Note: the PDK is modified. The flow below ran on IHP SG13G2 with a modified .lib file, in which the cells' delays, pin capacitances and power were randomly rescaled. The results are therefore not those of the original IHP SG13G2. The other PDK files (.lef, .gds, wire RC) are unchanged.

## src/rtl/bastim_int_ctrl.sv

```systemverilog
// Basic-timer interrupt controller: counts reload events and raises a level or one-cycle IRQ at a threshold.
// Latency: an event at edge n is visible on event_cnt/int_pending/irq in cycle n+1; reset acts asynchronously.
// Backpressure: none; every reload pulse is counted, and events beyond saturation set the sticky int_ovf.
module bastim_int_ctrl #(
  parameter int CNT_W = 8
) (
  input  logic             ch_clk,
  input  logic             ch_rst,
  input  logic             int_status_ch_reload,
  input  logic             r_int_en,
  input  logic             r_int_mode,
  input  logic [CNT_W-1:0] r_int_thresh,
  input  logic             clr_req,
  output logic             irq,
  output logic             int_pending,
  output logic [CNT_W-1:0] event_cnt,
  output logic             int_ovf
);

  localparam logic [1:0] ST_IDLE    = 2'd0;
  localparam logic [1:0] ST_COLLECT = 2'd1;
  localparam logic [1:0] ST_FIRE    = 2'd2;

  localparam logic [CNT_W-1:0] CNT_MAX = '1;
  localparam logic [CNT_W-1:0] CNT_ONE = {{(CNT_W-1){1'b0}}, 1'b1};

  logic [1:0]       state;
  logic [1:0]       state_nxt;
  logic [CNT_W-1:0] thr;
  logic [CNT_W-1:0] base_cnt;
  logic [CNT_W-1:0] cnt_nxt;
  logic             ovf_nxt;
  logic             fire_entry;
  logic             irq_nxt;

  always_comb begin
    thr        = (r_int_thresh == '0) ? CNT_ONE : r_int_thresh;
    // A coincident clear is applied before the event is counted.
    base_cnt   = clr_req ? '0 : event_cnt;
    cnt_nxt    = base_cnt;
    ovf_nxt    = clr_req ? 1'b0 : int_ovf;
    state_nxt  = state;
    fire_entry = 1'b0;
    irq_nxt    = 1'b0;

    if (!r_int_en) begin
      state_nxt = ST_IDLE;
      cnt_nxt   = '0;
    end else begin
      if (int_status_ch_reload) begin
        if (base_cnt == CNT_MAX) begin
          ovf_nxt = 1'b1;
        end else begin
          cnt_nxt = base_cnt + CNT_ONE;
        end
      end

      // FIRE is only left through a clear; a raised threshold never drops it.
      if ((state == ST_FIRE) && !clr_req) begin
        state_nxt = ST_FIRE;
      end else if (cnt_nxt >= thr) begin
        state_nxt = ST_FIRE;
      end else if (cnt_nxt == '0) begin
        state_nxt = ST_IDLE;
      end else begin
        state_nxt = ST_COLLECT;
      end
    end

    // A clear that immediately re-fires counts as a fresh entry for pulse mode.
    fire_entry = (state_nxt == ST_FIRE) && ((state != ST_FIRE) || clr_req);
    irq_nxt    = (state_nxt == ST_FIRE) && (r_int_mode ? fire_entry : 1'b1);
  end

  always_ff @(posedge ch_clk or posedge ch_rst) begin
    if (ch_rst) begin
      state       <= ST_IDLE;
      event_cnt   <= '0;
      int_ovf     <= 1'b0;
      irq         <= 1'b0;
      int_pending <= 1'b0;
    end else begin
      state       <= state_nxt;
      event_cnt   <= cnt_nxt;
      int_ovf     <= ovf_nxt;
      irq         <= irq_nxt;
      int_pending <= (state_nxt == ST_FIRE);
    end
  end

endmodule

```

## config.mk

```make
export PLATFORM = ihp-sg13g2
export DESIGN_NAME = bastim_int_ctrl
export DESIGN_NICKNAME = d
export VERILOG_FILES = /design/src/rtl/bastim_int_ctrl.sv
export SDC_FILE = /design/constraint.sdc
export NUM_CORES = 1
export LEC_CHECK = 0
export BUFFER_PORTS_ARGS = -buffer_cell sg13g2_buf_2
export CAP_MARGIN = 10
export CORE_AREA = 30 30 93 96
export DETAILED_ROUTE_END_ITERATION = 7
export DIE_AREA = 0 0 123 126
export LIB_FILES = /design/modified/sg13g2_stdcell_typ_1p20V_25C.lib
export PLACE_DENSITY = 0.71
export SETUP_SLACK_MARGIN = 0.15
export SLEW_MARGIN = 20
export SYNTH_ARGS = -nofsm -noshare
export SYNTH_HDL_FRONTEND = slang
export SYNTH_SLANG_ARGS = --single-unit
```

## constraint.sdc

```tcl
create_clock -name ch_clk -period 2.33 [get_ports ch_clk]
set_clock_uncertainty 0.1 [all_clocks]
set_input_delay 0.466 -clock ch_clk [delete_from_list [all_inputs] [get_ports ch_clk]]
set_output_delay 0.466 -clock ch_clk [all_outputs]
set_load 0.03 [all_outputs]
```

## ihp-sg13g2_excerpts/config.mk

```make
# Excerpt of ihp-sg13g2/config.mk
# The design's config.mk overrides what is set with ?=.
export DONT_USE_CELLS += \
sg13g2_lgcp_1 \
sg13g2_sighold \
sg13g2_slgcp_1 \
sg13g2_dfrbp_2
export MIN_ROUTING_LAYER    ?= Metal2
export MAX_ROUTING_LAYER    ?= Metal5
```

## ihp-sg13g2_excerpts/tech.lef

```lef
# Excerpt of ihp-sg13g2/lef/sg13g2_tech.lef
LAYER Metal1
  TYPE ROUTING ;
  DIRECTION HORIZONTAL ;
  PITCH 0.42 ;
  WIDTH 0.16 ;
END Metal1
LAYER Metal2
  TYPE ROUTING ;
  DIRECTION VERTICAL ;
  PITCH 0.48 ;
  WIDTH 0.20 ;
END Metal2
LAYER Metal3
  TYPE ROUTING ;
  DIRECTION HORIZONTAL ;
  PITCH 0.42 ;
  WIDTH 0.20 ;
END Metal3
LAYER Metal4
  TYPE ROUTING ;
  DIRECTION VERTICAL ;
  PITCH 0.48 ;
  WIDTH 0.20 ;
END Metal4
LAYER Metal5
  TYPE ROUTING ;
  DIRECTION HORIZONTAL ;
  PITCH 0.42 ;
  WIDTH 0.20 ;
END Metal5
# Excerpt of ihp-sg13g2/lef/sg13g2_stdcell.lef
SITE CoreSite
  CLASS CORE ;
  SIZE 0.48 BY 3.78 ;
END CoreSite
```

## ihp-sg13g2_excerpts/setRC.tcl

```tcl
# Excerpt of ihp-sg13g2/setRC.tcl
# Resistance in kohm and capacitance in pF, per um of wire. Final timing uses extracted values instead.
set_layer_rc -layer Metal2 -resistance 2.53519E-03 -capacitance 1.69121E-04
set_layer_rc -layer Metal3 -resistance 1.54329E-03 -capacitance 1.82832E-04
set_layer_rc -layer Metal4 -resistance 6.31424E-04 -capacitance 1.66454E-04
set_layer_rc -layer Metal5 -resistance 6.84051E-04 -capacitance 8.57431E-05
set_wire_rc -signal -resistance 2.07259E-03 -capacitance 1.73072E-04
set_wire_rc -clock -resistance 2.48603E-03 -capacitance 1.44812E-04
```

## ihp-sg13g2_excerpts/modified/cells.lib

```liberty
/* modified .lib (not the original values) */
/* An excerpt, not the whole library; the values are the modified ones that the flow read. Cells:
   for some kinds of gate, the type with the most total area after synthesis (run 1). Some cells of
   the worst setup path after synthesis (run 1) are included. Some of that path's arcs have their
   delay table, with only the index points near the path's slews and loads. Of an arc's conditions,
   only those that set its delay on the path are kept. Further tables are examples, with their first
   few index points only. Other cells, attributes and tables are omitted. */
/* /design/modified/sg13g2_stdcell_typ_1p20V_25C.lib (modified) */
library (sg13g2_stdcell_typ_1p20V_25C) {
  delay_model : table_lookup;
  capacitive_load_unit (1,pf);
  leakage_power_unit : "1pW";
  time_unit : "1ns";
  voltage_unit : "1V";
  nom_voltage : 1.2;
  power_lut_template (POWER_7x7ds1) {
    variable_1 : input_transition_time;
    variable_2 : total_output_net_capacitance;
  }
  lu_table_template (TIMING_DELAY_7x7ds1) {
    variable_1 : input_net_transition;
    variable_2 : total_output_net_capacitance;
  }
  power_lut_template (passive_POWER_7x1ds1) {
    variable_1 : input_transition_time;
  }
  cell (sg13g2_a21oi_1) {
    area : 9.072;
    cell_leakage_power : 170.571;
    pin (Y) {
      direction : "output";
      function : "!((A1*A2)+B1)";
      timing () {
        related_pin : "A1";
        timing_sense : negative_unate;
        timing_type : combinational;
        cell_rise (TIMING_DELAY_7x7ds1) {
          index_1 ("0.0186, 0.0966, 0.174");
          index_2 ("0.001, 0.0234");
          values ( \
            "0.0511321, 0.194786", \
            "0.0791861, 0.230167", \
            "0.0945429, 0.259913" \
          );
        }
      }
      internal_power () {
        related_pin : "B1";
        rise_power (POWER_7x7ds1) {
          index_1 ("0.0186, 0.0966");
          index_2 ("0.001, 0.0234, 0.039");
          values ( \
            "0.00218273, 0.00261823, 0.00257806", \
            "0.00212488, 0.00237601, 0.00242276" \
          );
        }
      }
    }
    pin (A1) {
      direction : "input";
      capacitance : 0.00271253;
    }
    pin (A2) {
      direction : "input";
      capacitance : 0.00274454;
    }
    pin (B1) {
      direction : "input";
      capacitance : 0.00259046;
    }
  }
  cell (sg13g2_and2_1) {
    area : 9.072;
    cell_leakage_power : 229.809;
    pin (X) {
      direction : "output";
      function : "(A*B)";
    }
    pin (A) {
      direction : "input";
      capacitance : 0.00335618;
    }
    pin (B) {
      direction : "input";
      capacitance : 0.00334768;
    }
  }
  cell (sg13g2_and3_1) {
    area : 12.7008;
    pin (X) {
      direction : "output";
      function : "(A*B*C)";
      timing () {
        related_pin : "B";
        timing_sense : positive_unate;
        timing_type : combinational;
        cell_rise (TIMING_DELAY_7x7ds1) {
          index_1 ("0.0966, 0.174, 0.3294");
          index_2 ("0.001, 0.0234, 0.039");
          values ( \
            "0.159631, 0.253342, 0.307637", \
            "0.187644, 0.283403, 0.337819", \
            "0.229428, 0.329015, 0.383309" \
          );
        }
      }
    }
    pin (A) {
      direction : "input";
      capacitance : 0.00334715;
    }
    pin (B) {
      direction : "input";
      capacitance : 0.00331902;
    }
    pin (C) {
      direction : "input";
      capacitance : 0.00332967;
    }
  }
  cell (sg13g2_buf_1) {
    area : 7.2576;
    cell_leakage_power : 163.269;
    pin (X) {
      direction : "output";
      function : "A";
      timing () {
        related_pin : "A";
        timing_sense : positive_unate;
        timing_type : combinational;
        cell_rise (TIMING_DELAY_7x7ds1) {
          index_1 ("0.0186, 0.0966, 0.174");
          index_2 ("0.001, 0.0234");
          values ( \
            "0.054671, 0.126847", \
            "0.0912717, 0.164151", \
            "0.114167, 0.187857" \
          );
        }
      }
    }
    pin (A) {
      direction : "input";
      capacitance : 0.00296504;
    }
  }
  cell (sg13g2_dfrbpq_1) {
    area : 48.9888;
    cell_leakage_power : 1235.45;
    pin (Q) {
      direction : "output";
      function : "IQ";
      timing () {
        related_pin : "CLK";
        timing_sense : non_unate;
        timing_type : rising_edge;
        cell_rise (TIMING_DELAY_7x7ds1) {
          index_1 ("0.0186, 0.0966");
          index_2 ("0.001, 0.0234, 0.039");
          values ( \
            "0.15006, 0.212694, 0.254277", \
            "0.186128, 0.249314, 0.291009" \
          );
        }
      }
    }
    pin (CLK) {
      direction : "input";
      capacitance : 0.00312974;
      internal_power () {
        rise_power (passive_POWER_7x1ds1) {
          index_1 ("0.0186, 0.0966, 0.174");
          values ( \
            "0.0134771, 0.0130058, 0.013038" \
          );
        }
      }
    }
    pin (D) {
      direction : "input";
      capacitance : 0.00160417;
    }
    pin (RESET_B) {
      direction : "input";
      capacitance : 0.00574793;
    }
    ff (IQ,IQN) {
      clear : "RESET_B'";
      clocked_on : "CLK";
      next_state : "D";
    }
  }
  cell (sg13g2_inv_1) {
    area : 5.4432;
    cell_leakage_power : 107.105;
    pin (Y) {
      direction : "output";
      function : "!(A)";
      timing () {
        related_pin : "A";
        timing_sense : negative_unate;
        timing_type : combinational;
        cell_rise (TIMING_DELAY_7x7ds1) {
          index_1 ("0.0186, 0.0966");
          index_2 ("0.001, 0.0234, 0.039");
          values ( \
            "0.0351656, 0.145174, 0.219114", \
            "0.0681151, 0.217818, 0.294705" \
          );
        }
      }
    }
    pin (A) {
      direction : "input";
      capacitance : 0.00312552;
    }
  }
  cell (sg13g2_mux2_1) {
    area : 18.144;
    cell_leakage_power : 367.045;
    pin (X) {
      direction : "output";
      function : "(!S*A0)+(S*A1)";
      timing () {
        related_pin : "A0";
        timing_sense : positive_unate;
        timing_type : combinational;
        cell_rise (TIMING_DELAY_7x7ds1) {
          index_1 ("0.0186, 0.0966");
          index_2 ("0.001, 0.0234, 0.039");
          values ( \
            "0.122865, 0.232691, 0.301725", \
            "0.178094, 0.288438, 0.357622" \
          );
        }
      }
    }
    pin (A0) {
      direction : "input";
      capacitance : 0.00308641;
    }
    pin (A1) {
      direction : "input";
      capacitance : 0.00320192;
    }
    pin (S) {
      direction : "input";
      capacitance : 0.00560584;
    }
  }
  cell (sg13g2_nand4_1) {
    area : 10.8864;
    cell_leakage_power : 133.695;
    pin (Y) {
      direction : "output";
      function : "!(A*B*C*D)";
      timing () {
        related_pin : "B";
        timing_sense : negative_unate;
        timing_type : combinational;
        cell_fall (TIMING_DELAY_7x7ds1) {
          index_1 ("0.0186, 0.0966, 0.174");
          index_2 ("0.001, 0.0234");
          values ( \
            "0.0712232, 0.249198", \
            "0.0971045, 0.281225", \
            "0.115536, 0.311595" \
          );
        }
      }
    }
    pin (A) {
      direction : "input";
      capacitance : 0.00298587;
    }
    pin (B) {
      direction : "input";
      capacitance : 0.00313075;
    }
    pin (C) {
      direction : "input";
      capacitance : 0.00315023;
    }
    pin (D) {
      direction : "input";
      capacitance : 0.00311931;
    }
  }
  cell (sg13g2_nor3_1) {
    area : 9.072;
    cell_leakage_power : 217.743;
    pin (Y) {
      direction : "output";
      function : "!(A+B+C)";
      timing () {
        related_pin : "A";
        timing_sense : negative_unate;
        timing_type : combinational;
        cell_fall (TIMING_DELAY_7x7ds1) {
          index_1 ("0.174, 0.3294");
          index_2 ("0.001, 0.0234, 0.039");
          values ( \
            "0.0937527, 0.19576, 0.246057", \
            "0.12444, 0.262197, 0.325696" \
          );
        }
      }
      internal_power () {
        related_pin : "C";
        rise_power (POWER_7x7ds1) {
          index_1 ("0.0186, 0.0966, 0.174");
          index_2 ("0.001, 0.0234, 0.039");
          values ( \
            "0.00263731, 0.00292742, 0.0029217", \
            "0.00251746, 0.00273695, 0.00275034", \
            "0.00262202, 0.00268744, 0.00270134" \
          );
        }
      }
    }
    pin (A) {
      direction : "input";
      capacitance : 0.00355296;
    }
    pin (B) {
      direction : "input";
      capacitance : 0.00356627;
    }
    pin (C) {
      direction : "input";
      capacitance : 0.00342054;
    }
  }
  cell (sg13g2_o21ai_1) {
    area : 9.072;
    cell_leakage_power : 187.427;
    pin (Y) {
      direction : "output";
      function : "!((A1+A2)*B1)";
      timing () {
        related_pin : "B1";
        timing_sense : negative_unate;
        timing_type : combinational;
        when : "(!A1 * A2)";
        cell_rise (TIMING_DELAY_7x7ds1) {
          index_1 ("0.0186, 0.0966, 0.174");
          index_2 ("0.001, 0.0234");
          values ( \
            "0.0259492, 0.102824", \
            "0.0494921, 0.145783", \
            "0.0618872, 0.181616" \
          );
        }
      }
    }
    pin (A1) {
      direction : "input";
      capacitance : 0.00370871;
    }
    pin (A2) {
      direction : "input";
      capacitance : 0.00367466;
    }
    pin (B1) {
      direction : "input";
      capacitance : 0.00353059;
    }
  }
  cell (sg13g2_or2_1) {
    area : 9.072;
    cell_leakage_power : 273.45;
    pin (X) {
      direction : "output";
      function : "(A+B)";
      timing () {
        related_pin : "A";
        timing_sense : positive_unate;
        timing_type : combinational;
        cell_rise (TIMING_DELAY_7x7ds1) {
          index_1 ("0.0186, 0.0966, 0.174");
          index_2 ("0.001, 0.0234");
          values ( \
            "0.0884957, 0.192075", \
            "0.146843, 0.251244", \
            "0.18447, 0.290236" \
          );
        }
      }
    }
    pin (A) {
      direction : "input";
      capacitance : 0.00261688;
    }
    pin (B) {
      direction : "input";
      capacitance : 0.00243495;
    }
  }
  cell (sg13g2_xnor2_1) {
    area : 14.5152;
    cell_leakage_power : 375.9;
    pin (Y) {
      direction : "output";
      function : "!(A^B)";
      timing () {
        related_pin : "A";
        timing_sense : non_unate;
        timing_type : combinational;
        cell_rise (TIMING_DELAY_7x7ds1) {
          index_1 ("0.0186, 0.0966");
          index_2 ("0.001, 0.0234, 0.039");
          values ( \
            "0.070171, 0.240475, 0.356488", \
            "0.1057, 0.281972, 0.398454" \
          );
        }
      }
    }
    pin (A) {
      direction : "input";
      capacitance : 0.00522826;
    }
    pin (B) {
      direction : "input";
      capacitance : 0.00473213;
    }
  }
}
```

The following results are with the modified .lib, not the original.
# The excerpt's cells in the synthesized netlist (run 1)
# synth_cells_by_type
cell	count	total_area_um2
dfrbpq_1	12	587.9
a21oi_1	11	99.8
nor3_1	9	81.6
o21ai_1	8	72.6
inv_1	10	54.4
nand4_1	5	54.4
and2_1	5	45.4
and3_1	2	25.4
mux2_1	1	18.1
or2_1	2	18.1
xnor2_1	1	14.5
buf_1	1	7.3
types not in the excerpt (13)	44	451.7
total	111	1531.3

# Cell delays on the worst setup path before layout (run 1)
# No wires, ideal clock.
# synth_path_start
kind	input -> register
port_arrival_ns	0.4660
# synth_arcs
cell	pins	edge_in_out	input_transition_ns	load_cap_pF	arc_delay_ns	t_out_ns
nand4_1	C to Y	rise to fall	0.0000	0.0257	0.2683	0.7343
nor3_2	C to Y	fall to rise	0.3205	0.0139	0.2149	0.9492
nor3_1	A to Y	rise to fall	0.1962	0.0034	0.1098	1.0589
o21ai_1	B1 to Y	fall to rise	0.0718	0.0065	0.0640	1.1229
nand4_1	B to Y	rise to fall	0.1033	0.0032	0.1173	1.2402
and4_1	B to X	fall to fall	0.0863	0.0035	0.1329	1.3731
o21ai_1	A2 to Y	fall to rise	0.0321	0.0104	0.1286	1.5017
and3_1	B to X	rise to rise	0.1380	0.0016	0.1771	1.6788
# synth_capture
arrival_ns	1.6788
required_ns	2.1141
path_slack_ns	0.4352

The following results are with the modified .lib, not the original.
==> impl_metrics.csv, run 1 <==
group,metric,value,unit
grt,grt_max_degree,8,
job,cap_violations,0,
grt,grt_antenna_before_repair,0,
power,power_frac_comb,0.083,
final_layout,diodes,0,
sta,rsz0062_at_grt,"false",
power,p_int,0.000371,W
grt,overflow,0,
worst_setup_path,path_cells,"buf_2, nand4_1, nor3_2, nor3_1, o21ai_1, nand4_1, and4_1, o21ai_1, and3_1",
worst_setup_path,cp_max_fo,6,
route,drc_errors,0,
clock_network,numCtsBuffers,3,
sta,worstMarginPinSlew,0.352,ns
synthesis,avgSynthCellArea,13.8,sq um
die,die_w,123,microns
clock_network,clockBufferDepth,2,
placed_design,port_buffers,24,
worst_setup_path,critPathTopFamily,"simple AND/OR/NAND/NOR gates",
hold_path,min_path_type,"reg -> reg",
sta,tns,0,ns
synthesis,yosys_warnings,1,
clock_network,tritoncts,"done",
clock_network,cts_root_buf,"buf_2",
final_layout,fin_nets,160,
synthesis,netlist.area_leader.share,0.384,
clock_network,post_cts_resized,0,
clock_network,htreeDepth,1,
status,run_status,"complete, no violations",
die,taps,0,
sta,relSlewSlack,0.860,
power,p_switching,0.0000693,W
route,drtPass1Iterations,4,
synthesis,ys_types,25,
route,routed_wl,3700,microns
die,pin_count,25,
synthesis,synthTopCellsByArea,"dfrbpq_1 (38%), a21oi_1 (6.5%), nor3_1 (5.3%), nor2_1 (5.2%), o21ai_1 (4.7%)",
route,route.metal3.wl,1710,microns
worst_setup_path,critPathRequiredTime,2.32,ns
clock_network,ctsHoldBuffers,0,
synthesis,yosysTopAreaCell,"dfrbpq_1",
worst_setup_path,endpoint_kind,"flop",
power,power_frac_clock,0.142,
worst_setup_path,crit_buf_inv,1,
die,core_area,0.00401,sq mm
die,die_y,126,microns
synthesis,syn_nets,125,
sta,clock.fmax,494,MHz
power,irDropWorstVdd,1.54,mV
sta,drv_fanout,0,
power,cellPowerDensity,242,mW/mm^2
power,power,0.000440,W
route,highest-signal-layer,"Metal4",
route,wl_per_cell,25.7,microns
placed_design,placed_area,0.00179,sq mm
route,drt_iter0_markers,92,
clock_network,clk_pin_slew_worst_paths,0.08,ns
sta,fin_crit_sh,0.870,
sta,slew_viol_final,0,
clock_network,cts_sinks,12,
sta,fin_crit,2.03,ns
synthesis,netlist_area,0.00153,sq mm
die,die-area,0.0155,sq mm
route,via_per_inst,6.31,
grt,grt_use_total,0.0338,
route,wl_metal4,116,microns
synthesis,synth_seq_cells,12,
die,initial_utilization,0.382,
worst_setup_path,critPathArrivalTime,2.01,ns
sta,finalSetupViolations,0,
route,drtAntennaViolNets,0,
clock_network,clk_latency,0.20,ns
route,vias,908,
die,std_cell_rows,17,
worst_setup_path,worst_path_max_delay_cell,"nand4_1",
final_layout,postLayoutCellArea,0.00182,sq mm
grt,grt_pass1_wl,5970,microns
worst_setup_path,cp-start-kind,"input pin",
route,metal2Wirelength,1880,microns
sta,hold_violations,0,
synthesis,syn-instance-count,111,
power,p_leak,177,nW
worst_setup_path,slowest_delay,0.31,ns
power,swShare,0.158,
synthesis,synth_seq_area_share,0.384,
power,p_seq_frac,0.776,
final_layout,area_growth_syn_to_layout,18.8,%
placed_design,routabilityCongestion,0.507,
placed_design,hpwl,3160,microns
worst_setup_path,critPathKind,"in -> reg",
grt,grt_pass1_vias,969,
final_layout,drive_above_1_share,0.215,
clock_network,cts_setup_buffers,0,
==> path summary, 6_finish.rpt <==
kind                                     end                 start  cells past startpoint  slack [ns]
max in group asynchronous       event_cnt[5]                ch_rst                      3        1.17
worst min-delay path                 int_ovf               int_ovf                      2        0.21
worst max-delay path                     irq  int_status_ch_reload                      9        0.30
worst min register to register       int_ovf               int_ovf                      2        0.21
worst max register to register           irq          event_cnt[4]                      8        0.37
min in group asynchronous       event_cnt[4]                ch_rst                      2        0.69
==> through the flow <==
stage	setup slack, ns	util	cells	hold WS (ns)
after floorplan	0.435	-	111	0.260
after global placement	0.190	0.447	141	0.186
after detailed placement	0.130	0.447	141	0.202
after CTS	0.337	0.454	144	0.223
after global routing	0.157	0.454	144	0.243
final	0.304	0.454	144	0.212
==> synthesized netlist by cell type, drive strengths merged <==
cell and count:
or2 2, buf 1, a21o 3, o21ai 8
nand2 4, nor4 5, and3 2, a221oi 3
nor2 11, a22oi 1, a21oi 11, mux2 1
or3 1, nand4 5, nor2b 4, nand3 3
and2 5, nand2b 5, nor3 11, and4 2
dfrbpq 12, inv 10, xnor2 1
==> layer usage <==
layer | GRT usage | up-vias
Metal1 | - | 478
Metal4 | 0 | 0
Metal2 | 0.0819 | 402
Metal3 | 0.0565 | 28
Metal5 | 0 | -
==> cell families (layout without fill, tap and decap cells) <==
logic type,Yosys count,count (layout),share of synthesized area
multiplexers,1,1,0.0118
buffers and inverters,11,44,0.0403
flip-flops,12,12,0.384
XOR/XNOR,1,1,0.00948
AND/OR/NAND/NOR,60,60,0.382
AO/OA/AOI/OAI,26,26,0.173
==> state kept, by name, indices dropped and copies added (netlist names) <==
register and flops:
event_cnt 8, int_ovf 1, irq 1, state 2
==> cell type report <==
| class | count | area [sq um] |
|---|---|---|
| clock buffers | 3 | 27.2 |
| fillers | 273 | 2190 |
| inverters | 10 | 54.4 |
| multi-input cells | 88 | 882 |
| flip-flops and latches | 12 | 588 |
| repair buffers | 31 | 269 |
==> power groups by stage <==
stage / clock, W / combinational (W) / sequential, W
floorplan: 0 / 0.0000170 / 0.000351
finish: 0.0000624 / 0.0000363 / 0.000341
CTS: 0.0000654 / 0.0000365 / 0.000341
global placement: 0 / 0.0000355 / 0.000349
global route: 0.0000701 / 0.0000407 / 0.000341
detailed placement: 0 / 0.0000364 / 0.000349
==> tightest hold or removal path: stages (launching register included) <==
cell and delay, ns:
dfrbpq_1 0.19, a21oi_1 0.05, nor2_1 0.04
==> cell usage in the layout, fill, tap and decap left out, drive strengths merged <==
cell type | netlist | layout
buf | 1 | 34
dfrbpq | 12 | 12
nor2 | 11 | 11
a21oi | 11 | 11
nor3 | 11 | 11
inv | 10 | 10
o21ai | 8 | 8
nand2b | 5 | 5
nand4 | 5 | 5
and2 | 5 | 5
nor4 | 5 | 5
nand2 | 4 | 4
nor2b | 4 | 4
a21o | 3 | 3
a221oi | 3 | 3
nand3 | 3 | 3
and4 | 2 | 2
or2 | 2 | 2
and3 | 2 | 2
or3 | 1 | 1
xnor2 | 1 | 1
mux2 | 1 | 1
a22oi | 1 | 1
No activity file was read; power rests on OpenSTA's default activity.
==> inputs of run 2 (changes only) <==
Settings changed: CTS_BUF_LIST from default to sg13g2_buf_4, GPL_TIMING_DRIVEN from default to 0.
The following results are with the modified .lib, not the original.
==> impl_metrics.csv, run 2 (synthesis results as in run 1) <==
group,metric,value,unit
clock_network,clk_pin_slew_worst_paths,0.05,ns
job,cap_violations,0,
clock_network,clk_latency,0.19,ns
final_layout,layout_commonest_cell,"buf_2",
status,run_status,"complete, no violations",
final_layout,largest_register_ffs,8,
clock_network,numCtsBuffers,3,
sta,finalSetupViolations,0,
placed_design,placed_area,0.00179,sq mm
die,die_y,126,microns
grt,grt_pass1_wl,5540,microns
worst_setup_path,endpoint_kind,"flop",
route,drc_errors,0,
placed_design,hpwl,3020,microns
worst_setup_path,cp_max_fo,8,
die,initial_utilization,0.382,
die,die-area,0.0155,sq mm
final_layout,fillCellCount,260,
clock_network,tritoncts,"done",
placed_design,port_buffers,24,
power,p_switching,0.0000683,W
final_layout,regArea,588,sq um
worst_setup_path,critPathRequiredTime,2.31,ns
route,drtPass1Iterations,4,
hold_path,min_path_type,"reg -> reg",
route,vias,941,
grt,overflow,0,
power,irDropWorstVdd,1.61,mV
clock_network,ctsHoldBuffers,0,
power,power_frac_clock,0.167,
final_layout,fin_nets,164,
final_layout,area_growth_syn_to_layout,22.3,%
die,std_cell_rows,17,
worst_setup_path,r2r_end,"irq",
hold_path,hold_depth,2,
clock_network,htreeDepth,1,
power,p_leak,175,nW
power,swShare,0.149,
power,p_int,0.000389,W
sta,relSlewSlack,0.882,
final_layout,top_register,"event_cnt",
route,via_per_inst,6.36,
final_layout,drive_above_1_share,0.216,
route,drt_iter0_markers,77,
die,taps,0,
worst_setup_path,critPathKind,"reg -> reg",
clock_network,cts_root_buf,"buf_4",
worst_setup_path,cp-start-kind,"flop",
worst_setup_path,reg2reg_depth,9,
route,drtAntennaViolNets,0,
sta,drv_fanout,0,
placed_design,dp_slack,0.0128,ns
sta,fin_crit_sh,0.886,
worst_setup_path,r2r_slack,0.27,ns
worst_setup_path,reg2reg_from,"event_cnt[3]",
route,wl_per_cell,24.4,microns
sta,worstMarginPinSlew,0.297,ns
sta,hold_violations,0,
power,power_frac_comb,0.080,
final_layout,diodes,0,
worst_setup_path,critPathArrivalTime,2.04,ns
sta,tns,0,ns
sta,clock.fmax,485,MHz
clock_network,clockBufferDepth,2,
final_layout,fin_util,0.467,
placed_design,routabilityCongestion,0.512,
sta,setup_slack,0.267,ns
die,die_w,123,microns
final_layout,multi_input_area,882,sq um
grt,grt_antenna_before_repair,0,
die,core_area,0.00401,sq mm
hold_path,min_to,"int_ovf",
final_layout,postLayoutCellArea,0.00187,sq mm
grt,grt_pass1_vias,899,
final_layout,reg_top3,"event_cnt x8, state x2",
clock_network,cts_sinks,12,
power,cellPowerDensity,244,mW/mm^2
power,p_seq_frac,0.753,
final_layout,mostFrequentLayoutCells,"buf_2 (24), dfrbpq_1 (12), nor2_1 (11), a21oi_1 (11)",
sta,rsz0062_at_grt,"false",
sta,slew_viol_final,0,
grt,grt_max_degree,9,
route,routed_wl,3610,microns
hold_path,hp-start,"int_ovf",
sta,fin_crit,2.06,ns
grt,grt_use_total,0.0314,
die,pin_count,25,
[run 2: metrics by stage]
stage / power (W) / hold slack (ns) / std cells
floorplan: 0.000368 / 0.260 / 111
global placement: 0.000384 / 0.188 / 135
detailed placement: 0.000386 / 0.193 / 141
CTS: 0.000462 / 0.207 / 144
global route: 0.000471 / 0.239 / 148
finish: 0.000457 / 0.203 / 148
[run 2: critical path: stages, from the launching register on]
cell	delay [ns]
dfrbpq_1	0.20
buf_1	0.18
nand4_1	0.27
o21ai_1	0.26
nand4_1	0.15
o21ai_1	0.15
nand4_1	0.13
and4_1	0.16
o21ai_1	0.16
and3_1	0.19
[run 2: layer usage]
metal | GRT usage | vias up | routed length, microns | part of all wire
Metal2 | 0.0747 | 417 | 1690 | 0.47
Metal5 | 0 | - | 0 | 0
Metal4 | 0 | 0 | 166 | 0.046
Metal3 | 0.0534 | 37 | 1750 | 0.48
Metal1 | - | 487 | - | -
[run 2: cell type report]
cell class,instances,area share
Clock buffer,3,0.0233
Buffer,1,0.00388
Sequential cell,12,0.314
Timing Repair Buffer,34,0.159
Inverter,10,0.0291
Multi-Input combinational cell,88,0.471
[run 2: worst max path at each step]
stage,from,endpoint,slack (ns),cells past startpoint
after detailed placement,int_status_ch_reload,irq,0.01,9
after global placement,int_status_ch_reload,irq,0.05,9
after global routing,event_cnt[3],irq,0.07,9
final,event_cnt[3],irq,0.27,9
after floorplan,int_status_ch_reload,irq,0.44,8
after CTS,event_cnt[1],irq,0.21,9
[run 2: what timing repair did]
item                                    in CTS  in global routing
resized for setup                            0                  0
endpoints found under the setup margin       0                  3
setup buffers                                0                  4
hold endpoints to repair                     0                  0
[run 2: power by group through the flow]
| stage | clock (W) | combinational (W) | sequential, W |
|---|---|---|---|
| floorplan | 0 | 0.0000170 | 0.000351 |
| global placement | 0 | 0.0000342 | 0.000349 |
| detailed placement | 0 | 0.0000365 | 0.000349 |
| CTS | 0.0000816 | 0.0000366 | 0.000344 |
| global route | 0.0000866 | 0.0000403 | 0.000344 |
| finish | 0.0000766 | 0.0000365 | 0.000344 |
==> inputs of run 3 (changes only) <==
Settings changed: CTS_CLUSTER_DIAMETER from default to 150, REMOVE_ABC_BUFFERS from default to 1.
The following results are with the modified .lib, not the original.
==> impl_metrics.csv, run 3 (synthesis results as in run 1) <==
group,metric,value,unit
route,drtPass1Iterations,4,
route,routed_wl,3840,microns
final_layout,fin_util,0.473,
worst_setup_path,worst_path_max_delay_cell,"o21ai_1",
power,p_leak,178,nW
final_layout,top_register,"event_cnt",
route,vias,937,
clock_network,htreeDepth,1,
die,die-area,0.0155,sq mm
route,wl_metal4,180,microns
clock_network,cts_sinks,12,
route,metal2Wirelength,2180,microns
worst_setup_path,critPathRequiredTime,2.31,ns
grt,grt_max_degree,9,
sta,finalSetupViolations,0,
power,cellPowerDensity,245,mW/mm^2
power,irDropWorstVdd,2.58,mV
clock_network,clk_latency,0.20,ns
worst_setup_path,path_cells,"buf_2, buf_8, buf_4, nand2b_2, o21ai_1, nand4_1, o21ai_1, nand4_1, and4_1, o21ai_1, and3_1",
final_layout,reg_top3,"event_cnt x8, state x2",
route,wl_per_cell,26.0,microns
power,power,0.000465,W
sta,rsz0062_at_grt,"false",
job,cap_violations,0,
hold_path,min_path_type,"reg -> reg",
die,initial_utilization,0.382,
worst_setup_path,cp-start-kind,"input pin",
placed_design,dp_cells,141,
final_layout,diodes,0,
final_layout,postLayoutCellArea,0.00190,sq mm
sta,drv_fanout,0,
clock_network,cts_root_buf,"buf_4",
final_layout,largest_register_ffs,8,
worst_setup_path,critPathKind,"in -> reg",
placed_design,placed_area,0.00179,sq mm
placed_design,hpwl,3160,microns
route,drc_errors,0,
clock_network,clockBufferDepth,2,
die,pin_count,25,
placed_design,port_buffers,24,
sta,relSlewSlack,0.890,
final_layout,drive_above_1_share,0.236,
route,via_per_inst,6.33,
die,die_y,126,microns
final_layout,area_growth_syn_to_layout,23.8,%
grt,overflow,0,
worst_setup_path,slowest_delay,0.19,ns
grt,grt_use_total,0.0341,
final_layout,stdcell_count,148,
grt,grt_antenna_before_repair,0,
grt,grt_pass1_vias,875,
sta,worstMarginPinSlew,0.276,ns
route,route.metal3.wl,1480,microns
die,die_w,123,microns
sta,hold_violations,0,
placed_design,routabilityCongestion,0.503,
final_layout,fin_nets,164,
sta,clock.fmax,481,MHz
worst_setup_path,cp_max_fo,8,
placed_design,dp_slack,-0.175,ns
worst_setup_path,critPathArrivalTime,2.06,ns
sta,fin_crit,2.08,ns
route,drtAntennaViolNets,0,
final_layout,mostFrequentLayoutCells,"buf_2 (25), dfrbpq_1 (12), nor2_1 (11), a21oi_1 (11), inv_1 (10)",
sta,slew_viol_final,0,
clock_network,numCtsBuffers,3,
status,run_status,"complete, no violations",
worst_setup_path,path_common_cell,"o21ai_1",
sta,setup_slack,0.253,ns
die,taps,0,
final_layout,layout_commonest_cell,"buf_2",
clock_network,ctsHoldBuffers,0,
clock_network,tritoncts,"done",
worst_setup_path,endpoint_kind,"flop",
clock_network,clk_pin_slew_worst_paths,0.05,ns
route,drt_iter0_markers,52,
die,std_cell_rows,17,
sta,fin_crit_sh,0.891,
grt,grt_pass1_wl,5930,microns
die,core_area,0.00401,sq mm
run 3: cell types whose count changed in the layout (fill, tap and decap cells not counted):
| cell | change |
|---|---|
| buf_1 | -2 |
| buf_2 | +1 |
| buf_8 | +1 |
| nand2b_1 | -1 |
| nand2b_2 | +1 |
run 3: where the power goes:
group          internal [W]   total, W  switching (W)
combinational     0.0000144  0.0000394      0.0000250
clock             0.0000337  0.0000813      0.0000474
sequential         0.000342   0.000344     0.00000190
total              0.000390   0.000465      0.0000743
run 3: worst max-delay path, delay by kind of cell:
family                 cells  cell delay, ns
and+or+nand+nor            5            0.75
AOI/OAI and AO/OA          3            0.53
buffers and inverters      3            0.30
run 3: area by class of cell:
type / instances / area (sq um)
multi-input combinational: 88 / 887
clock buffer: 3 / 43.5
timing repair buffer: 35 / 323
inverter: 10 / 54.4
sequential: 12 / 588
fill: 249 / 2110
run 3: layer usage:
layer / GRT usage / part of all wire
Metal2: 0.0950 / 0.57
Metal3: 0.0475 / 0.38
Metal4: 0 / 0.047
Metal5: 0 / 0
run 3: final timing paths:
kind                                end  slack, ns          from  depth (start not counted)
hold / removal                  int_ovf       0.20       int_ovf                          2
setup / recovery                    irq       0.25       clr_req                         11
hold reg to reg                 int_ovf       0.20       int_ovf                          2
min in group asynchronous       int_ovf       0.60        ch_rst                          3
setup reg to reg                    irq       0.31  event_cnt[3]                         10
max in group asynchronous  event_cnt[0]       1.38        ch_rst                          3
run 3: timing repair:
action,4_1_cts,5_1_grt
endpoints found under the setup margin,3,3
gates resized for setup,3,3
hold endpoints to repair,0,0
setup buffers,1,3
pin swaps,3,9
run 3: per-stage QoR:
step	setup TNS [ns]	hold slack, ns
finish	0	0.199
detailed placement	-0.396	0.189
CTS	0	0.202
floorplan	0	0.257
global placement	0	0.185
global route	0	0.217
